`config.mk`:
```
export PLATFORM = asap7
export DESIGN_NAME = playfield_rotator
export DESIGN_NICKNAME = d
export VERILOG_FILES = /design/src/rtl/playfield_rotator.sv
export SDC_FILE = /design/constraint.sdc
export NUM_CORES = 2
export LEC_CHECK = 0
export ABC_AREA = 1
export BUFFER_PORTS_ARGS = -buffer_cell BUFx2_ASAP7_75t_R
export CAP_MARGIN = 0
export CORE_ASPECT_RATIO = 0.6
export CORE_MARGIN = 1.5
export CORE_UTILIZATION = 45
export CORNER = WC
export CTS_CLUSTER_DIAMETER = 25
export DETAILED_ROUTE_END_ITERATION = 10
export PLACE_DENSITY = 0.67
export SYNTH_ARGS = -nofsm -noshare
export SYNTH_HDL_FRONTEND = slang
export SYNTH_SLANG_ARGS = --single-unit
export TNS_END_PERCENT = 50
```
`constraint.sdc`:
```
# times in ps, capacitances in fF
create_clock -name clk -period 3810 [get_ports clk]
set_clock_uncertainty 10 [all_clocks]
set_input_delay 762 -clock clk [delete_from_list [all_inputs] [get_ports clk]]
set_output_delay 762 -clock clk [all_outputs]
set_load 1 [all_outputs]
```
`src/rtl/playfield_rotator.sv`:
```
`timescale 1ns/1ps
// playfield_rotator: CORDIC cos/sin from a latched spin angle (coef_done ITER+2 after update); pixels rotated with fixed 3-cycle latency, no backpressure.
// Optional ROTATOR_SCALE_EN adds a Q1.7 scale input, applied to the coefficients in an extra commit cycle.
module playfield_rotator #(
  parameter int ITER = 12,
  parameter int CW   = 11
) (
  input  logic                 clk,
  input  logic                 reset,
  input  logic [9:0]           angle,
  input  logic                 update,
`ifdef ROTATOR_SCALE_EN
  input  logic [7:0]           scale,
`endif
  output logic                 busy,
  output logic                 coef_done,
  input  logic                 pix_valid,
  input  logic signed [CW-1:0] pix_x,
  input  logic signed [CW-1:0] pix_y,
  output logic                 out_valid,
  output logic signed [CW-1:0] rx,
  output logic signed [CW-1:0] ry
);
  localparam int CNTW = 4;
  localparam int PW   = CW + 16;
  localparam int SW   = CW + 17;

  typedef enum logic [1:0] {IDLE, RUN, COMMIT} state_t;

  state_t             state;
  logic [CNTW-1:0]    iter_cnt;
  logic [1:0]         quad;
  logic signed [17:0] cx, cy;
  logic signed [15:0] cz;
  logic signed [15:0] cos_c, sin_c;

  function automatic logic signed [15:0] atan_lut(input logic [CNTW-1:0] i);
    case (i)
      4'd0:    atan_lut = 16'sd8192;
      4'd1:    atan_lut = 16'sd4836;
      4'd2:    atan_lut = 16'sd2555;
      4'd3:    atan_lut = 16'sd1297;
      4'd4:    atan_lut = 16'sd651;
      4'd5:    atan_lut = 16'sd326;
      4'd6:    atan_lut = 16'sd163;
      4'd7:    atan_lut = 16'sd81;
      4'd8:    atan_lut = 16'sd41;
      4'd9:    atan_lut = 16'sd20;
      4'd10:   atan_lut = 16'sd10;
      4'd11:   atan_lut = 16'sd5;
      4'd12:   atan_lut = 16'sd3;
      4'd13:   atan_lut = 16'sd1;
      default: atan_lut = 16'sd0;
    endcase
  endfunction

  logic signed [17:0] x_sh, y_sh;
  logic signed [15:0] at;
  logic               dir;
  logic signed [15:0] uc, us;

  always_comb begin
    x_sh = cx >>> iter_cnt;
    y_sh = cy >>> iter_cnt;
    at   = atan_lut(iter_cnt);
    dir  = ~cz[15];
  end

  // CORDIC only covers the first quadrant; the folded-off quadrant is restored here.
  always_comb begin
    uc = cx[15:0];
    us = cy[15:0];
    case (quad)
      2'd1:    begin uc = -cy[15:0]; us =  cx[15:0]; end
      2'd2:    begin uc = -cx[15:0]; us = -cy[15:0]; end
      2'd3:    begin uc =  cy[15:0]; us = -cx[15:0]; end
      default: ;
    endcase
  end

`ifdef ROTATOR_SCALE_EN
  logic [7:0]         scale_q;
  logic               commit_ph;
  logic signed [15:0] sc_c, sc_s;
  logic signed [22:0] prod_c, prod_s;
  assign prod_c = 23'(uc) * 23'($signed({1'b0, scale_q}));
  assign prod_s = 23'(us) * 23'($signed({1'b0, scale_q}));
`endif

  always_ff @(posedge clk) begin
    if (reset) begin
      state     <= IDLE;
      iter_cnt  <= '0;
      quad      <= '0;
      cx        <= '0;
      cy        <= '0;
      cz        <= '0;
      busy      <= 1'b0;
      coef_done <= 1'b0;
      cos_c     <= 16'sd16384;
      sin_c     <= 16'sd0;
`ifdef ROTATOR_SCALE_EN
      scale_q   <= 8'd128;
      commit_ph <= 1'b0;
      sc_c      <= '0;
      sc_s      <= '0;
`endif
    end else begin
      coef_done <= 1'b0;
      // A new update always wins, abandoning any run in progress.
      if (update) begin
        quad     <= angle[9:8];
        cz       <= {2'b00, angle[7:0], 6'b0};
        cx       <= 18'sd9949;
        cy       <= '0;
        iter_cnt <= '0;
        state    <= RUN;
        busy     <= 1'b1;
`ifdef ROTATOR_SCALE_EN
        scale_q   <= scale;
        commit_ph <= 1'b0;
`endif
      end else begin
        case (state)
          RUN: begin
            cx <= dir ? cx - y_sh : cx + y_sh;
            cy <= dir ? cy + x_sh : cy - x_sh;
            cz <= dir ? cz - at : cz + at;
            if (iter_cnt == CNTW'(ITER - 1)) state <= COMMIT;
            else iter_cnt <= iter_cnt + 1'b1;
          end
          COMMIT: begin
`ifdef ROTATOR_SCALE_EN
            if (!commit_ph) begin
              sc_c      <= 16'(prod_c >>> 7);
              sc_s      <= 16'(prod_s >>> 7);
              commit_ph <= 1'b1;
            end else begin
              cos_c     <= sc_c;
              sin_c     <= sc_s;
              coef_done <= 1'b1;
              busy      <= 1'b0;
              commit_ph <= 1'b0;
              state     <= IDLE;
            end
`else
            cos_c     <= uc;
            sin_c     <= us;
            coef_done <= 1'b1;
            busy      <= 1'b0;
            state     <= IDLE;
`endif
          end
          IDLE:    ;
          default: state <= IDLE;
        endcase
      end
    end
  end

  logic                 v1, v2;
  logic signed [CW-1:0] x1, y1;
  logic signed [PW-1:0] pxc, pys, pxs, pyc;
  logic signed [SW-1:0] sum_x, sum_y;

  function automatic logic signed [CW-1:0] sat(input logic signed [SW-1:0] v);
    if (v[SW-1:CW-1] == '0 || v[SW-1:CW-1] == '1) sat = v[CW-1:0];
    else if (v[SW-1]) sat = {1'b1, {(CW-1){1'b0}}};
    else sat = {1'b0, {(CW-1){1'b1}}};
  endfunction

  always_comb begin
    sum_x = SW'(pxc) - SW'(pys);
    sum_y = SW'(pxs) + SW'(pyc);
  end

  always_ff @(posedge clk) begin
    if (reset) begin
      v1        <= 1'b0;
      v2        <= 1'b0;
      out_valid <= 1'b0;
      x1        <= '0;
      y1        <= '0;
      pxc       <= '0;
      pys       <= '0;
      pxs       <= '0;
      pyc       <= '0;
      rx        <= '0;
      ry        <= '0;
    end else begin
      v1        <= pix_valid;
      v2        <= v1;
      out_valid <= v2;
      if (pix_valid) begin
        x1 <= pix_x;
        y1 <= pix_y;
      end
      // Coefficients are sampled here, so a commit switches between whole pixels.
      if (v1) begin
        pxc <= PW'(x1) * PW'(cos_c);
        pys <= PW'(y1) * PW'(sin_c);
        pxs <= PW'(x1) * PW'(sin_c);
        pyc <= PW'(y1) * PW'(cos_c);
      end
      if (v2) begin
        rx <= sat(sum_x >>> 14);
        ry <= sat(sum_y >>> 14);
      end
    end
  end
endmodule

```
==> key figures <==
Timing
  • RSZ-0062 raised after global routing: false
  • Final setup viols: 0
  • Fin. Hold Viols: 0
  • Max Freq: approximately 0.7 GHz
  • Slew headroom: 0.0842
  • Post-layout min period: around 1500 ps
  • Final TNS setup: 0 ps
  • Fin crit share: 0.384
  • Tightest Pin Transition: 293 ps
  • Pins Over Slew Limit: 0

Clocking
  • Clk buf depth: 3
  • # hold bufs at CTS: 0
  • Worst-skew pair later-pin latency: ~110 ps
  • Post-CTS Setup Bufs: 0
  • Clk slew on worst S/H paths: between 20 and 25 ps
  • Post_cts resized: 0
  • CTS Buf Count: 18
  • TritonCTS clock tree: done
  • H-Tree Depth: 1
  • Clock Sinks: between 200 and 300
  • Root buffer cell: BUFx16f

Floorplanning
  • Die Area: 0.00170 mm2
  • I/O pin count: 61
  • Starting Density: 0.456
  • Die Span X: roughly 52 um
  • Row cnt: 108
  • Core area: ~0.0014 mm2
  • Die Y: around 33 um

Global routing
  • Total global-route track usage: 0.111
  • Grt total ovfl: 0
  • Global-route wire length before repair: between 20,000 and 25,000 um
  • Vias in the first global route: slightly above 40,000
  • Largest net degree at the start of global routing: 96

Finish
  • Commonest non-fill, non-tap cell in the layout: INVx1
  • Ant diodes: 0
  • Synth-to-layout area growth: 0.252%
  • Most frequent cells in the layout: INVx1, NOR2x1, FAx1
  • Fin util: 0.457
  • Nets@finish: about 6,400
  • Fraction of layout cells with a size suffix above 1: 0.253

Routing
  • First-pass DRT Iterations: 4
  • Final wirelength: between 15,000 and 20,000 um
  • DR iter-0 viols: 1,074
  • Drt drc: 0
  • Routed len/inst: about 2.6 um
  • Vias per std cell: 7.54
  • DR vias: ~46,000
  • Remaining antenna violation count: 0

Synth
  • Adder-Cell Fraction of Synth Area: 0.188
  • Xor and xnor fraction of the mapped netlist area: 0.133
  • FF+latch count, synth: roughly 260
  • Area fraction of the dominant cell type after synthesis: 0.183
  • Synth Cell Area: roughly 650 um2
  • Simple-gate share of the synthesized area: 0.243
  • Cell count after synthesis: roughly 6,000
  • Top FF cell, synth: DFFHQNx1
  • Mean Syn Cell Area: about 0.11 um2
  • Warnings from Yosys: 1
  • Compound-Gate Fraction of Synth Area: 0.186
  • Synth top area cells: FAx1, NOR2x1, DFFHQNx1
  • Post-synthesis sequential area ratio: 0.117
  • Post-synth top area cell: FAx1
  • Asr flop ratio synth: 0
  • Main combinational cell family by area after synthesis: simple AND/OR/NAND/NOR gates
  • Synth unique cells: between 40 and 50
  • Syn_nets: about 6,600

Power
  • LEAKAGE: 8240 nW
  • VDD IR max: approximately 320 uV
  • PD cells: just over 400 mW/mm2
  • Final Power: between 0.2 and 0.3 mW

Hold path
  • Hold-critical path depth: 1
  • HP Class: flip-flop to flip-flop

Worst setup path
  • Arr. time, crit path: roughly 1500 ps
  • Worst-path maximum fanout: 16
  • FF-to-FF path depth: 22
  • Setup CP Type: flip-flop to flip-flop
  • Crit end category: flip-flop
  • WP data required: ~3900 ps
  • Startpoint types: flip-flop

Placed design
  • DPL Wire Length: around 13,000 um
  • Routability cong.: between 0.6 and 0.7
  • # port buffers: 60

Job
  • Max Cap Viol: 0

Outcome
  • Outcome: complete, no violations
## stage by stage
step / hold WS, ps / cell area [um2] / setup slack, ps / instances
after floorplan: 64.2 / 654 / 2455 / 5992
after global placement: 66.7 / 644 / 2365 / 6025
after detailed placement: 67.0 / 644 / 2367 / 6025
after CTS: 67.4 / 656 / 2359 / 6057
after global routing: 70.3 / 656 / 2278 / 6057
final: 68.0 / 656 / 2349 / 6057
## cells by family (layout without fill, tap and decap cells)
kind of cell,Yosys count,after routing
flip-flops,263,263
buffers and inverters,1690,1484
AO/OA/AOI/OAI,1101,1101
adder cells (fa/ha/maj),613,613
AND/OR/NAND/NOR,1781,1781
XOR/XNOR,544,544
## final timing paths
check / start / to / slack, ps
setup / recovery: y1[4] / pys[25] / 2349
hold / removal: pys[6] / pys[6] / 68
setup reg to reg: y1[4] / pys[25] / 2349
hold reg to reg: pys[6] / pys[6] / 68
## final cells by class
type | instances | area (um2)
fill | 7187 | 779
multi-input combinational | 4039 | 491
sequential | 263 | 77.4
inverter | 1314 | 57.7
timing repair buffer | 138 | 10.4
clock buffer | 25 | 9.67
tap | 271 | 7.90
clock inverter | 7 | 1.63
## sequential cells by signal, indices dropped and copies added (netlist names), 14 cells and up
name	count
at	14
cos_c	16
cx	18
cy	18
cz	16
pxc	27
pxs	27
pyc	27
pys	27
sin_c	16
## synth_stat cells (47+ instances only)
cell      count
AND2x2      290
INVx1      1309
NAND2x1     297
DFFHQNx1    263
NOR2x1      994
OA211x2      62
AND3x1       63
OAI21x1     151
OR3x1        47
OA21x2      260
XOR2x2      450
BUFx2       346
XNOR2x2      90
FAx1        585
AO21x1      273
AOI21x1     224
## power by group
group / internal [mW] / total (mW) / switching, mW
clock network: 0.0463 / 0.0743 / 0.0278
logic: 0.0471 / 0.113 / 0.0582
registers: 0.0691 / 0.0770 / 0.00714
total: 0.162 / 0.264 / 0.0931
## routing by layer
metal  GRT usage  part of all wire  up-vias  wire (um)
M1             -                 -    16268          -
M5       0.00890             0.013       12        210
M4        0.0800              0.22      201       3420
M2         0.280              0.37    25498       5870
M3         0.182              0.40     3682       6350
M7             0                 0        -          0
M6       0.00322            0.0038        0         61
## worst max-delay path, cell delays in order (launching register included)
cell	delay, ps
DFFHQNx2	146
BUFx2	113
NOR2x1	57
FAx1	111
FAx1	122
FAx1	83
INVx1	33
FAx1	64
INVx1	29
FAx1	149
XOR2x2	81
NAND2x1	22
AO22x1	43
NOR2x1	20
OA22x2	44
AO21x1	40
AO21x1	41
AO21x1	41
AO21x1	40
AO21x1	42
AOI21x1	21
XOR2x2	48
AOI21x1	19
Note: power is estimated with default switching activity, not from simulation.
